--- config.mk ---
export PLATFORM = asap7
export DESIGN_NAME = muldiv_unit
export DESIGN_NICKNAME = d
export VERILOG_FILES = /design/src/rtl/muldiv_pkg.sv /design/src/rtl/muldiv_negate.sv /design/src/rtl/muldiv_unit.sv
export SDC_FILE = /design/constraint.sdc
export NUM_CORES = 1
export LEC_CHECK = 0
export BUFFER_PORTS_ARGS = -buffer_cell BUFx2_ASAP7_75t_R
export CAP_MARGIN = 20
export CORE_MARGIN = 2
export CORE_UTILIZATION = 35
export CORNER = WC
export DETAILED_ROUTE_END_ITERATION = 12
export HOLD_SLACK_MARGIN = 12.0
export SETUP_SLACK_MARGIN = 20.0
export SLEW_MARGIN = 40
export SYNTH_ARGS = -nofsm -noshare
export SYNTH_HDL_FRONTEND = slang
export SYNTH_HIERARCHICAL = 1
export SYNTH_MINIMUM_KEEP_SIZE = 0
export SYNTH_SLANG_ARGS = --single-unit
--- constraint.sdc ---
# times in ps, capacitances in fF
create_clock -name clk -period 1087 [get_ports clk]
set_input_delay 163.05 -clock clk [delete_from_list [all_inputs] [get_ports clk]]
set_output_delay 163.05 -clock clk [all_outputs]
set_load 1 [all_outputs]
--- src/rtl/muldiv_pkg.sv ---
// Shared definitions for the iterative multiply/divide unit.
// Op encodings, FSM state type and small op-decoding helpers.
// Imported by muldiv_unit; muldiv_negate is type-free.
package muldiv_pkg;

    localparam logic [1:0] OP_MULTU = 2'b00;
    localparam logic [1:0] OP_MULT  = 2'b01;
    localparam logic [1:0] OP_DIVU  = 2'b10;
    localparam logic [1:0] OP_DIV   = 2'b11;

    typedef enum logic [1:0] {
        IDLE = 2'b00,
        RUN  = 2'b01,
        FIX  = 2'b10,
        DONE = 2'b11
    } state_t;

    // Bit 1 of the op selects divide, bit 0 selects two's-complement operands.
    function automatic logic op_is_div(input logic [1:0] op);
        return op[1];
    endfunction

    function automatic logic op_is_signed(input logic [1:0] op);
        return op[0];
    endfunction

endpackage

--- src/rtl/muldiv_negate.sv ---
// Conditional two's-complement negator: res = neg ? -val : val.
// Latency: combinational, zero cycles.
// Backpressure: none, pure function of its inputs.
module muldiv_negate #(
    parameter int WIDTH = 32
) (
    input  logic             neg_i,
    input  logic [WIDTH-1:0] val_i,
    output logic [WIDTH-1:0] res_o
);

    localparam logic [WIDTH-1:0] ONE = {{(WIDTH-1){1'b0}}, 1'b1};

    assign res_o = neg_i ? ((~val_i) + ONE) : val_i;

endmodule

--- src/rtl/muldiv_unit.sv ---
// Iterative MULTU/MULT/DIVU/DIV unit: shift-add multiply, restoring divide on magnitudes.
// Latency: done high WIDTH+2 edges after the accepting edge; divide-by-zero after one edge.
// Backpressure: start is only sampled in IDLE (busy=0); cancel aborts RUN/FIX without a done.
module muldiv_unit
    import muldiv_pkg::*;
#(
    parameter int WIDTH = 32
) (
    input  logic             clk,
    input  logic             reset,
    input  logic             start,
    input  logic [1:0]       op,
    input  logic [WIDTH-1:0] a,
    input  logic [WIDTH-1:0] b,
    input  logic             cancel,
    output logic             busy,
    output logic             done,
    output logic [WIDTH-1:0] hi,
    output logic [WIDTH-1:0] lo,
    output logic             div_by_zero
);

    localparam int               CNT_W    = $clog2(WIDTH) + 1;
    localparam logic [CNT_W-1:0] CNT_LAST = CNT_W'(WIDTH - 1);
    localparam logic [CNT_W-1:0] CNT_ONE  = CNT_W'(1);

    state_t             state_q, state_d;
    logic [CNT_W-1:0]   cnt_q, cnt_d;
    logic               is_div_q, is_div_d;
    logic               neg_res_q, neg_res_d;   // quotient/product sign flips
    logic               neg_rem_q, neg_rem_d;   // remainder follows dividend sign
    logic               dz_q, dz_d;             // pending divide-by-zero flag
    logic [WIDTH-1:0]   acc_q, acc_d;           // product upper half / partial remainder
    logic [WIDTH-1:0]   sh_q, sh_d;             // multiplier -> product lower half / dividend -> quotient
    logic [WIDTH-1:0]   opnd_q, opnd_d;         // multiplicand or divisor magnitude
    logic [WIDTH-1:0]   hi_q, hi_d;
    logic [WIDTH-1:0]   lo_q, lo_d;
    logic               done_q, done_d;
    logic               dbz_q, dbz_d;

    logic [WIDTH-1:0]   a_mag, b_mag, acc_neg, sh_neg;
    logic               a_neg, b_neg;
    logic [WIDTH:0]     mul_addend, mul_sum;
    logic [WIDTH:0]     div_shift, div_diff;
    logic               div_ge;

    assign a_neg = op_is_signed(op) & a[WIDTH-1];
    assign b_neg = op_is_signed(op) & b[WIDTH-1];

    muldiv_negate #(.WIDTH(WIDTH)) u_neg_a   (.neg_i(a_neg), .val_i(a),     .res_o(a_mag));
    muldiv_negate #(.WIDTH(WIDTH)) u_neg_b   (.neg_i(b_neg), .val_i(b),     .res_o(b_mag));
    muldiv_negate #(.WIDTH(WIDTH)) u_neg_acc (.neg_i(1'b1),  .val_i(acc_q), .res_o(acc_neg));
    muldiv_negate #(.WIDTH(WIDTH)) u_neg_sh  (.neg_i(1'b1),  .val_i(sh_q),  .res_o(sh_neg));

    // One iteration of each algorithm; the divide borrow is bit WIDTH of the
    // difference because the shifted remainder is always below twice the divisor.
    assign mul_addend = sh_q[0] ? {1'b0, opnd_q} : '0;
    assign mul_sum    = {1'b0, acc_q} + mul_addend;
    assign div_shift  = {acc_q, sh_q[WIDTH-1]};
    assign div_diff   = div_shift - {1'b0, opnd_q};
    assign div_ge     = ~div_diff[WIDTH];

    // Next-state, datapath and output-register control.
    always_comb begin
        state_d   = state_q;
        cnt_d     = cnt_q;
        is_div_d  = is_div_q;
        neg_res_d = neg_res_q;
        neg_rem_d = neg_rem_q;
        dz_d      = dz_q;
        acc_d     = acc_q;
        sh_d      = sh_q;
        opnd_d    = opnd_q;
        hi_d      = hi_q;
        lo_d      = lo_q;
        done_d    = 1'b0;
        dbz_d     = dbz_q;

        case (state_q)
            IDLE: begin
                if (start && !cancel) begin
                    is_div_d  = op_is_div(op);
                    neg_res_d = a_neg ^ b_neg;
                    neg_rem_d = a_neg;
                    cnt_d     = '0;
                    dbz_d     = 1'b0;
                    if (op_is_div(op) && (b == '0)) begin
                        acc_d   = a;
                        sh_d    = '1;
                        dz_d    = 1'b1;
                        state_d = DONE;
                    end else begin
                        acc_d   = '0;
                        sh_d    = op_is_div(op) ? a_mag : b_mag;
                        opnd_d  = op_is_div(op) ? b_mag : a_mag;
                        dz_d    = 1'b0;
                        state_d = RUN;
                    end
                end
            end
            RUN: begin
                if (cancel) begin
                    state_d = IDLE;
                end else begin
                    if (is_div_q) begin
                        acc_d = div_ge ? div_diff[WIDTH-1:0] : div_shift[WIDTH-1:0];
                        sh_d  = {sh_q[WIDTH-2:0], div_ge};
                    end else begin
                        acc_d = mul_sum[WIDTH:1];
                        sh_d  = {mul_sum[0], sh_q[WIDTH-1:1]};
                    end
                    cnt_d = cnt_q + CNT_ONE;
                    if (cnt_q == CNT_LAST) begin
                        state_d = FIX;
                    end
                end
            end
            FIX: begin
                if (cancel) begin
                    state_d = IDLE;
                end else begin
                    if (is_div_q) begin
                        if (neg_res_q) sh_d  = sh_neg;
                        if (neg_rem_q) acc_d = acc_neg;
                    end else if (neg_res_q) begin
                        // 2*WIDTH negate: the carry into the upper half only
                        // survives when the lower half is zero.
                        sh_d  = sh_neg;
                        acc_d = (sh_q == '0) ? acc_neg : ~acc_q;
                    end
                    state_d = DONE;
                end
            end
            DONE: begin
                hi_d    = acc_q;
                lo_d    = sh_q;
                done_d  = 1'b1;
                dbz_d   = dz_q;
                state_d = IDLE;
            end
            default: state_d = IDLE;
        endcase
    end

    // State and datapath registers, all cleared by the asynchronous reset.
    always_ff @(posedge clk or posedge reset) begin
        if (reset) begin
            state_q   <= IDLE;
            cnt_q     <= '0;
            is_div_q  <= 1'b0;
            neg_res_q <= 1'b0;
            neg_rem_q <= 1'b0;
            dz_q      <= 1'b0;
            acc_q     <= '0;
            sh_q      <= '0;
            opnd_q    <= '0;
            hi_q      <= '0;
            lo_q      <= '0;
            done_q    <= 1'b0;
            dbz_q     <= 1'b0;
        end else begin
            state_q   <= state_d;
            cnt_q     <= cnt_d;
            is_div_q  <= is_div_d;
            neg_res_q <= neg_res_d;
            neg_rem_q <= neg_rem_d;
            dz_q      <= dz_d;
            acc_q     <= acc_d;
            sh_q      <= sh_d;
            opnd_q    <= opnd_d;
            hi_q      <= hi_d;
            lo_q      <= lo_d;
            done_q    <= done_d;
            dbz_q     <= dbz_d;
        end
    end

    assign busy        = (state_q != IDLE);
    assign done        = done_q;
    assign hi          = hi_q;
    assign lo          = lo_q;
    assign div_by_zero = dbz_q;

endmodule

* Word level (Yosys, flattened, before mapping)
Index checks and enable logic that the tools add are counted.
W data, S select, Z words.
** Operators by class
- Add/subtract/negate cells :: 7
- Eq/ne operators :: 11
- Muxes and demuxes :: 36
- Bitwise logic cells :: 9
- Reductions and logical operators :: 17
** Operators by type and width (number)
- $mux W32 :: 21
- $pmux W32 S3 :: 2
- $add A32 B1 Y32 const B :: 4
- $not A32 Y32 :: 4
- $logic_not A32 Y1 :: 2
- $add A32 B32 Y33 :: 1
- $sub A33 B32 Y33 :: 1
- $mux W6 :: 2
- $pmux W6 S2 :: 1
- $mux W2 :: 5
- $ne A3 B3 Y1 const B :: 3
- $ne A2 B2 Y1 const B :: 4
- $pmux W2 S4 :: 1
- $add A6 B1 Y6 const B :: 1
- $eq A6 B5 Y1 const B :: 1
- $reduce_and A2 Y1 :: 3
- $reduce_and A3 Y1 :: 2
- $reduce_and A6 Y1 :: 1
- $reduce_bool A2 Y1 :: 3
- $reduce_and A5 Y1 :: 1
- $eq A2 B2 Y1 const B :: 2
- $mux W1 :: 3
- $reduce_bool A3 Y1 :: 1
- $and A1 B1 Y1 :: 2
- 7 further kinds :: 9
** Storage, ports and cells
- Bits in registers :: 174
- Input bits :: 70
- Output and inout bits :: 67
- Logic and storage cells :: 93

* Logic depth before layout (Yosys ltp)
Gate-level depths: netlist of the first run.
- Word-level depth :: 7
- Depth in mapped cells :: 17
- Gate-level depth less buffers :: 12

* Hierarchy
The synthesis of the first run kept the hierarchy.
** Modules (own cells, without submodules)
- muldiv_unit :: instances 1, cells an instance 2208, area an instance 270.182 um^2, sequential area each 65.960 um^2
- muldiv_negate :: instances 4, cells an instance 108, area an instance 13.195 um^2, sequential area each 0.000 um^2

* Least setup slack after synthesis of the first run
OpenSTA, ideal clock, no wires.
- Kind :: register -> register
- Start :: register sh_q[0]
- End :: register acc_q[25]
- Setup time :: 34.6 ps
- Arrival :: 820.7 ps
- Required time :: 1052.4 ps
- Setup slack :: 231.7 ps
- Stages on the path, launching flop included :: 17
- Path buffers :: 5
- Period minus slack after synthesis :: 855.3 ps
- Cell sequence :: DFFASRHQNx1 -> BUFx3 -> BUFx3 -> BUFx2 -> BUFx2 -> BUFx2 -> OR2x2 -> FAx1 -> AND2x2 -> MAJx2 -> AO21x1 -> AOI211x1 -> OR4x1 -> AO21x1 -> NAND3x1 -> AND3x1 -> OA31x2
** Between the ends
- Longest elaborated chain between the ends :: 6
- Elaborated cells on any way between the ends :: 10
- Classes of those cells :: 1 x add/sub; 8 x mux; 1 x reduce/logical
** Ends and longest elaborated chain
- start, declared :: line muldiv_unit.sv:34 : logic [WIDTH-1:0] sh_q, sh_d;
- start signal, assigned :: line muldiv_unit.sv:155 : sh_q <= '0;
- start signal, assigned :: line muldiv_unit.sv:169 : sh_q <= sh_d;
- parallel branches: the longest is 5 deep, another holds $add A32 B32 Y33
- $pmux W32 S3 * :: line muldiv_unit.sv:79 : case (state_q)
- end signal, assigned :: line muldiv_unit.sv:154 : acc_q <= '0;
- end signal, assigned :: line muldiv_unit.sv:168 : acc_q <= acc_d;
- end, declared :: line muldiv_unit.sv:33 : logic [WIDTH-1:0] acc_q, acc_d;
Mark *: on every way between the ends. The select of a mux whose other input is x is not followed.
A chain may end at the register's enable or synchronous reset.

* Final worst setup path of the first run
- Start :: register acc_q[5]
- End :: register acc_q[26]
** Between the ends
- Longest elaborated chain between the ends :: 7
- Elaborated cells on any way between the ends :: 13
- Classes of those cells :: 3 x add/sub; 9 x mux; 1 x bitwise
** Ends and longest elaborated chain
- $not A32 Y32 :: line muldiv_negate.sv:14 : assign res_o = neg_i ? ((~val_i) + ONE) : val_i;
- $add A32 B1 Y32 :: line muldiv_negate.sv:14
- $mux W32 :: line muldiv_unit.sv:129 : acc_d = (sh_q == '0) ? acc_neg : ~acc_q;
- $mux W32 :: line muldiv_unit.sv:125 : end else if (neg_res_q) begin
- $mux W32 :: line muldiv_unit.sv:122 : if (is_div_q) begin
- $mux W32 :: line muldiv_unit.sv:119 : if (cancel) begin
- $pmux W32 S3 * :: line muldiv_unit.sv:79
Mark *: on every way between the ends. The rest lies on a longest branch, timed or not. The select of a mux whose other input is x is not followed.

==> flow_metrics.py, run 1 <==
metrics = {
    "run_status": {
        "outcome": "finished, final reports clean",
    },
    "clock_tree": {
        "ctsHoldBuffers": 0,
        "cts_setup_buffers": 0,
        "clkTransAtPathRegs_ps": 23,
        "cts_tree": "done",
        "clock_path_buffers": 2,
        "cts_made_buffers": 17,
        "clkSinkCount": 174,
        "post_cts_resize_count": 0,
        "cts_root_buf": "BUFx8",
        "clk_latency_ps": 125,
        "htreeDepth": 4,
    },
    "sta": {
        "rsz0062_at_grt": "false",
        "tightest_slew_ps": 189,
        "final_hold_viol_count": 0,
        "final_max_slew_viol_count": 0,
        "finalSetupViolations": 0,
        "fin_crit_sh": 0.782,
        "max-slew-margin-rel": 0.409,
        "finClkSkew_ps": 11.7,
        "tns_ps": 0,
        "clock.fmax_mhz": 1180,
        "holdWs_ps": 52.3,
        "post-route-min-period_ps": 850,
    },
    "logic_synthesis": {
        "synth.most_common_cell": "OA21x2",
        "async_reset_ff_frac": 1.00,
        "yosysTopAreaCellShare": 0.204,
        "syn_inst": 2640,
        "synth.ff_latch_count": 174,
        "syn_area_sq_um": 323,
        "ys.flop_type": "DFFASRHQNx1",
        "ys_seq_area_frac": 0.204,
        "synth_top_cell_by_area": "DFFASRHQNx1",
        "avgSynthCellArea_sq_um": 0.122,
        "ys_top_cells_by_count": "243 x OA21x2, 239 x NAND2x1, 206 x AO21x1, 185 x INVx1, 174 x DFFASRHQNx1",
        "synth_cell_types": 52,
        "yosys_warnings": 36,
        "synthTopCellsByArea": "DFFASRHQNx1 20%, OA21x2 7.7%, XNOR2x2 7.5%, NAND2x1 6.5%, AO21x1 5.6%",
    },
    "global_routing": {
        "grt_max_degree": 74,
        "grt.total_usage": 0.100,
        "gr-total-overflow": 0,
        "grt_pass1_wl_um": 14600,
        "grt_pass1_vias": 22471,
    },
    "route": {
        "first_iter_violations": 707,
        "drc": 0,
        "drt-total-wl_um": 10300,
        "wire_per_inst_um": 3.22,
        "num_vias": 27623,
        "wl_m2_um": 3910,
        "ant_nets": 0,
        "dr.pass1.iters": 4,
        "via_per_inst": 8.68,
        "routed-wl-m3_um": 4820,
        "wl_m4_um": 1230,
    },
    "finish": {
        "fin_nets": 2966,
        "antennaDiodeCount": 0,
        "drive_gt1_frac": 0.417,
        "area_growth_pct": 9.80,
        "layout.cells.non_filler": 3184,
    },
    "worst_setup_path": {
        "critPathKind": "reg -> reg",
        "crit_path_end_kind": "register",
        "crit_chain": "INVx1 -> AO22x1 -> AO32x1 -> OAI21x1 -> AOI21x1 -> OR4x1 -> BUFx2 -> AND2x4 -> OA211x2 -> OR4x1 -> NAND2x1",
        "crit_family": "compound AO/OA/AOI/OAI gates",
        "setup.worst_path.start_class": "register",
        "critPathRequiredTime_ps": 1174,
        "cpPeakStageDelay_ps": 156,
        "cpMaxStageDelayCell": "DFFASRHQNx1",
        "critPathMostFrequentCell": "OR4x1",
        "worstPathMaxFanout": 15,
        "cp_data_arrival_time_ps": 937,
        "critPathBufInv": 2,
    },
    "die": {
        "start_util": 0.356,
        "io_pins": 137,
        "die_area_sq_mm": 0.00118,
        "core-area_sq_um": 908,
        "die_w_um": 34.4,
        "rows": 111,
        "die_h_um": 34.4,
    },
    "placed_design": {
        "portBuffers": 136,
        "gp_routability_congestion": 0.644,
        "dp_hpwl_um": 7950,
        "dp_cells": 3121,
    },
    "worst_hold_path": {
        "hold_path.class": "in -> async",
    },
    "power_and_ir_drop": {
        "powerDensity_mw_per_mm2": 2860,
        "peakVddDrop_v": 0.00186,
        "power_leakage_nw": 3730,
    },
    "run": {
        "maxCapViolations": 0,
    },
}
==> layout make-up <==
type	count	area (sq um)
Clock inverter	10	2.14
Tie cell	182	7.96
Tap cell	278	8.11
Timing Repair Buffer	263	24.7
Multi-Input combinational cell	2050	230
Inverter	206	9.62
Clock buffer	21	6.04
Sequential cell	174	66.0
Fill cell	4763	553
==> path summary, 6_finish.rpt <==
path	from	endpoint	slack (ps)	cells after the start
min in group clk	cancel	state_q[0]	71	2
min reg2reg	opnd_q[13]	opnd_q[13]	84	1
max	acc_q[5]	acc_q[26]	237	11
max reg2reg	acc_q[5]	acc_q[26]	237	11
max in group asynchronous	reset	acc_q[7]	815	6
min	reset	lo[4]	52	2
==> flip-flops by register name, summed over array words and instances, names as in the netlist <==
name,count
acc_q,32
cnt_q,6
div_by_zero,1
done,1
dz_q,1
hi,32
is_div_q,1
lo,32
neg_rem_q,1
neg_res_q,1
opnd_q,32
sh_q,32
state_q,2
==> power breakdown <==
part	total, mW	leakage [nW]	internal [mW]	switching, mW
clock network	0.170	150	0.0980	0.0723
logic	0.663	3190	0.328	0.332
registers	0.182	387	0.138	0.0442
==> placed cells by master (no fill, tap or decap), drive strengths merged, types with 10 or more instances in the layout <==
master     instances
OAI21             30
TIEHI            182
XOR2              94
OR5               38
AND4              18
XNOR2            157
OR2               79
AOI22             15
AO22              25
NOR2              54
AO221             64
NAND2            240
AO211             11
AO32              17
MAJ               33
OR4              122
AOI21             75
OA22              11
NAND3             14
OR3              130
OA21             243
NOR3              12
AO21             206
DFFASRHQN        174
AND2             131
OA211            104
AOI211            10
AND3              68
INV              211
OA31              29
BUF              284
==> through the flow <==
stage | power [mW] | instance area, sq um | worst slack, ps | util
CTS | 0.998 | 350 | 250 | 0.385
finish | 1.02 | 355 | 237 | 0.391
global placement | 0.817 | 336 | 235 | 0.370
detailed placement | 0.826 | 342 | 260 | 0.376
floorplan | 0.743 | 331 | 87.5 | -
global route | 1.04 | 355 | 221 | 0.391
==> metal layers <==
| layer | vias to the layer above | share of wire | GRT usage |
|---|---|---|---|
| M3 | 2022 | 0.47 | 0.195 |
| M6 | 0 | 0 | 0 |
| M1 | 9700 | - | - |
| M5 | 0 | 0.030 | 0.0213 |
| M2 | 15713 | 0.38 | 0.238 |
| M7 | - | 0 | 0 |
| M4 | 188 | 0.12 | 0.0339 |
==> worst reg2reg max path, delay by kind of cell, from the launching register on <==
family,cells,stage delay (ps)
AO/OA/AOI/OAI,5,259
buffers and inverters,2,166
AND/OR/NAND/NOR,4,233
flip-flops,1,156
==> cells by family after synthesis <==
| logic type | after synthesis | share of synthesized area |
|---|---|---|
| compound gates | 855 | 0.308 |
| buf+inv | 415 | 0.0832 |
| flops | 174 | 0.204 |
| fa+ha+maj | 35 | 0.0147 |
| simple gates | 909 | 0.264 |
| other cells | 1 | 0.000135 |
| xor+xnor | 251 | 0.126 |
Note: power is estimated with default switching activity, not from simulation.
==> inputs of run 2 (changes only) <==
==> constraint.sdc (replaced) <==
# times in ps, capacitances in fF
create_clock -name clk -period 850 [get_ports clk]
set_input_delay 127.5 -clock clk [delete_from_list [all_inputs] [get_ports clk]]
set_output_delay 127.5 -clock clk [all_outputs]
set_load 1 [all_outputs]
==> flow_metrics.py, run 2 (synthesis gave the netlist of run 1 again) <==
metrics = {
    "sta": {
        "finClkSkew_ps": 11.9,
        "clock.fmax_mhz": 1290,
        "rsz0062_at_grt": "false",
        "tightest_slew_ps": 199,
        "holdWs_ps": 36.6,
        "max-slew-margin-rel": 0.379,
        "final_hold_viol_count": 0,
        "final_max_slew_viol_count": 0,
        "post-route-min-period_ps": 775,
        "tns_ps": 0,
        "finalSetupViolations": 0,
        "fin_crit_sh": 0.911,
    },
    "clock_tree": {
        "cts_tree": "done",
        "cts_root_buf": "BUFx8",
        "clkSinkCount": 174,
        "cts_setup_buffers": 0,
        "cts_made_buffers": 17,
        "htreeDepth": 4,
        "clkTransAtPathRegs_ps": 23,
        "clk_latency_ps": 126,
        "clock_path_buffers": 2,
    },
    "power_and_ir_drop": {
        "power_leakage_nw": 3790,
        "pwr-share-comb": 0.658,
        "switchingPower_mw": 0.578,
        "powerDensity_mw_per_mm2": 3650,
        "internal_power_mw": 0.720,
        "clkPwrFrac": 0.172,
        "seqPwrFrac": 0.170,
        "peakVddDrop_v": 0.00198,
        "switching_share": 0.444,
    },
    "finish": {
        "layout_commonest_cell": "OA21x2",
        "fillerInstances": 4774,
        "final_cell_mix": "243 x OA21x2, 239 x NAND2x1, 221 x BUFx2",
        "area_growth_pct": 10.5,
        "drive_gt1_frac": 0.422,
        "antennaDiodeCount": 0,
        "fin_nets": 2985,
    },
    "global_routing": {
        "grt_max_degree": 95,
        "grt_pass1_vias": 22613,
        "gr-total-overflow": 0,
        "grt_pass1_wl_um": 14700,
        "grt.total_usage": 0.101,
    },
    "placed_design": {
        "portBuffers": 136,
        "gp_routability_congestion": 0.613,
        "dp_hpwl_um": 8040,
    },
    "route": {
        "dr.pass1.iters": 5,
        "ant_nets": 0,
        "first_iter_violations": 713,
        "drt-total-wl_um": 10300,
        "num_vias": 27768,
        "wl_m4_um": 1210,
        "wire_per_inst_um": 3.22,
        "via_per_inst": 8.67,
        "routed-wl-m3_um": 4870,
        "wl_m2_um": 3940,
        "drc": 0,
    },
    "worst_setup_path": {
        "cp_data_arrival_time_ps": 859,
        "crit_path_end_kind": "register",
        "critPathRequiredTime_ps": 935,
        "worstPathMaxFanout": 16,
        "setup.worst_path.start_class": "register",
        "critPathKind": "reg -> reg",
    },
    "die": {
        "rows": 111,
        "die_h_um": 34.4,
        "io_pins": 137,
        "die_w_um": 34.4,
        "core-area_sq_um": 908,
        "start_util": 0.356,
        "die_area_sq_mm": 0.00118,
    },
    "run": {
        "maxCapViolations": 0,
    },
    "worst_hold_path": {
        "hold_path.class": "in -> reg",
    },
    "run_status": {
        "outcome": "finished, final reports clean",
    },
}
## run 2: final cells by class
class	count	area, sq um	area share
clock buffers	21	5.99	0.0168
multi-input cells	2050	230	0.645
inverters	206	9.65	0.0270
flip-flops and latches	174	66.0	0.185
clock inverters	11	2.35	0.00658
tie cells	182	7.96	0.0223
well taps	278	8.11	0.0227
repair buffers	282	26.8	0.0750
## run 2: through the flow
stage	total power, mW	area [sq um]	instances	utilization	setup slack, ps
floorplan	0.949	331	2821	-	23.8
global placement	1.06	340	3127	0.374	80.6
detailed placement	1.06	344	3153	0.379	87.8
CTS	1.29	352	3186	0.388	86.9
global route	1.34	357	3204	0.393	56.0
finish	1.30	357	3204	0.393	75.4
## run 2: power by group through the flow
stage               logic [mW]  clock network (mW)  registers, mW
global placement         0.830                   0          0.225
global route             0.883               0.233          0.223
finish                   0.856               0.224          0.221
detailed placement       0.837                   0          0.224
floorplan                0.748                   0          0.201
CTS                      0.839               0.226          0.221
## run 2: timing repair
item	CTS	global route
resized for setup	0	0
hold buffers	1	0
endpoints found under the hold margin	3	0
## run 2: critical path: stages (launching register included)
cell and delay (ps):
DFFASRHQNx1 111, INVx1 40, AND2x2 42, FAx1 35, MAJx2 57, OA211x2 61, OAI21x1 38, AOI21x1 27
OR4x1 87, BUFx2 79, AO21x1 55, AND3x1 29, OR3x1 47, AOI22x1 22
## run 2: worst paths after layout
path,end,slack (ps),from,cells past startpoint
setup / recovery,acc_q[10],75,opnd_q[0],13
hold / removal,state_q[0],37,cancel,2
setup reg to reg,acc_q[10],75,opnd_q[0],13
hold reg to reg,cnt_q[4],87,cnt_q[4],1
max in group asynchronous,hi[8],583,reset,7
min in group asynchronous,lo[27],45,reset,3
## run 2: layer usage
metal,share of wire,vias up,GRT usage
M1,-,9742,-
M2,0.38,15835,0.240
M3,0.47,1988,0.197
M4,0.12,197,0.0315
M5,0.028,4,0.0208
M6,0.000097,2,0
M7,0.00097,-,0.000936
==> inputs of run 3 (changes only) <==
--- a/config.mk
+++ b/config.mk
@@ -8,7 +8,7 @@
 export BUFFER_PORTS_ARGS = -buffer_cell BUFx2_ASAP7_75t_R
 export CAP_MARGIN = 20
 export CORE_MARGIN = 2
-export CORE_UTILIZATION = 35
+export CORE_UTILIZATION = 40
 export CORNER = WC
 export DETAILED_ROUTE_END_ITERATION = 12
 export HOLD_SLACK_MARGIN = 12.0
==> flow_metrics.py, run 3 (synthesis gave the netlist of run 1 again) <==
metrics = {
    "sta": {
        "holdWs_ps": 26.4,
        "final_max_slew_viol_count": 0,
        "tns_ps": 0,
        "post-route-min-period_ps": 795,
        "clock.fmax_mhz": 1260,
        "tightest_slew_ps": 186,
        "max-slew-margin-rel": 0.420,
        "fin_crit_sh": 0.936,
        "finClkSkew_ps": 18.1,
        "finalSetupViolations": 0,
        "rsz0062_at_grt": "false",
        "final_hold_viol_count": 0,
    },
    "route": {
        "wire_per_inst_um": 3.23,
        "num_vias": 27905,
        "drt-total-wl_um": 10300,
        "via_per_inst": 8.74,
        "ant_nets": 0,
        "drc": 0,
        "first_iter_violations": 842,
        "dr.pass1.iters": 5,
    },
    "power_and_ir_drop": {
        "switchingPower_mw": 0.585,
        "seqPwrFrac": 0.168,
        "peakVddDrop_v": 0.00226,
        "switching_share": 0.447,
        "power_leakage_nw": 3770,
        "internal_power_mw": 0.718,
        "clkPwrFrac": 0.174,
        "pwr-share-comb": 0.658,
        "powerDensity_mw_per_mm2": 3670,
    },
    "die": {
        "die_w_um": 32.4,
        "start_util": 0.406,
        "io_pins": 137,
        "core-area_sq_um": 796,
        "die_area_sq_mm": 0.00105,
        "rows": 104,
        "die_h_um": 32.4,
    },
    "worst_setup_path": {
        "crit_cells": 13,
        "r2r-start": "opnd_q[0]",
        "cp_data_arrival_time_ps": 882,
        "crit_chain": "INVx1 -> AND2x2 -> FAx1 -> MAJx2 -> OA211x2 -> OAI21x1 -> AOI21x1 -> OR4x1 -> NAND2x2 -> BUFx2 -> AO21x1 -> OA211x2 -> AO21x1",
        "crit_path_end_kind": "register",
        "critPathKind": "reg -> reg",
        "crit_family": "simple AND/OR/NAND/NOR gates",
        "worstPathMaxFanout": 14,
        "setup.worst_path.start_class": "register",
        "critPathBufInv": 2,
        "critPathRequiredTime_ps": 937,
        "worstRegToRegCells": 13,
        "reg2reg_slack_ps": 55,
        "cpMaxStageDelayCell": "DFFASRHQNx1",
        "cpPeakStageDelay_ps": 111,
        "reg2reg_to": "acc_q[19]",
    },
    "clock_tree": {
        "cts_setup_buffers": 0,
        "cts_made_buffers": 17,
        "clock_path_buffers": 2,
        "cts_tree": "done",
        "post_cts_resize_count": 0,
        "cts_root_buf": "BUFx8",
        "ctsHoldBuffers": 0,
        "clkTransAtPathRegs_ps": 24,
        "clk_latency_ps": 130,
        "htreeDepth": 4,
        "clkSinkCount": 174,
    },
    "run_status": {
        "outcome": "finished, final reports clean",
    },
    "global_routing": {
        "grt.total_usage": 0.114,
        "gr-total-overflow": 0,
        "grt_pass1_vias": 23511,
        "grt_pass1_wl_um": 14700,
        "grt_max_degree": 79,
    },
    "finish": {
        "fin_area_sq_um": 356,
        "drive_gt1_frac": 0.423,
        "antennaDiodeCount": 0,
        "layout_commonest_cell": "OA21x2",
        "layout.cells.non_filler": 3194,
        "final_util": 0.448,
        "area_growth_pct": 10.4,
        "fin_nets": 2992,
        "final_cell_mix": "243 x OA21x2, 239 x NAND2x1, 229 x BUFx2",
    },
    "placed_design": {
        "portBuffers": 136,
        "dp_hpwl_um": 8120,
        "placed_area_sq_um": 346,
        "gp_routability_congestion": 0.632,
        "dp_cells": 3150,
    },
    "worst_hold_path": {
        "hold_path.class": "in -> async",
    },
    "run": {
        "maxCapViolations": 0,
    },
}
==> run 3: cell count changes in the layout (fill, tap and decap cells not counted), sizes merged <==
| cell | change |
|---|---|
| BUF | +6 |
| CKINVDC | +4 |
| INV | -3 |
==> run 3: how the worst max path moves through the flow <==
stage	to	start	slack [ps]
6_report	acc_q[19]	opnd_q[0]	55
4_1_cts	acc_q[19]	opnd_q[0]	63
2_1_floorplan	acc_q[25]	sh_q[0]	24
5_1_grt	acc_q[19]	opnd_q[0]	38
3_5_place_dp	acc_q[19]	opnd_q[0]	66
3_3_place_gp	acc_q[19]	opnd_q[0]	71
==> run 3: metal layers <==
metal	up-vias	GRT usage	wire length, um	share of wire
M7	-	0	0	0
M6	0	0	3	0.00029
M5	3	0.0281	371	0.036
M4	231	0.0396	1390	0.13
M3	2368	0.224	4850	0.47
M2	15551	0.265	3710	0.36
M1	9752	-	-	-
==> run 3: layout make-up <==
type,instances,area [sq um]
Inverter,206,9.67
Tie cell,182,7.96
Fill cell,4164,440
Clock buffer,20,5.89
Timing Repair Buffer,289,25.9
Tap cell,261,7.61
Multi-Input combinational cell,2050,230
Sequential cell,174,66.0
Clock inverter,12,3.28
==> run 3: worst register-to-register path, delay by kind of cell (launching register included) <==
family / cells / stage delay [ps]
adders and majority gates: 2 / 94
DFF: 1 / 111
buffers and inverters: 2 / 107
AOI/OAI and AO/OA: 6 / 219
and+or+nand+nor: 3 / 232
==> run 3: power groups by stage <==
stage / sequential [mW] / clock [mW] / combinational [mW]
5_1_grt: 0.221 / 0.236 / 0.886
4_1_cts: 0.219 / 0.229 / 0.845
2_1_floorplan: 0.201 / 0 / 0.748
6_report: 0.219 / 0.227 / 0.860
3_3_place_gp: 0.223 / 0 / 0.833
3_5_place_dp: 0.222 / 0 / 0.842
==> run 3: per-stage QoR <==
step                      power, mW  setup WS, ps
final                          1.31          54.7
after global routing           1.34          37.8
after CTS                      1.29          63.2
after detailed placement       1.06          66.3
after global placement         1.06          70.9
after floorplan               0.949          23.8
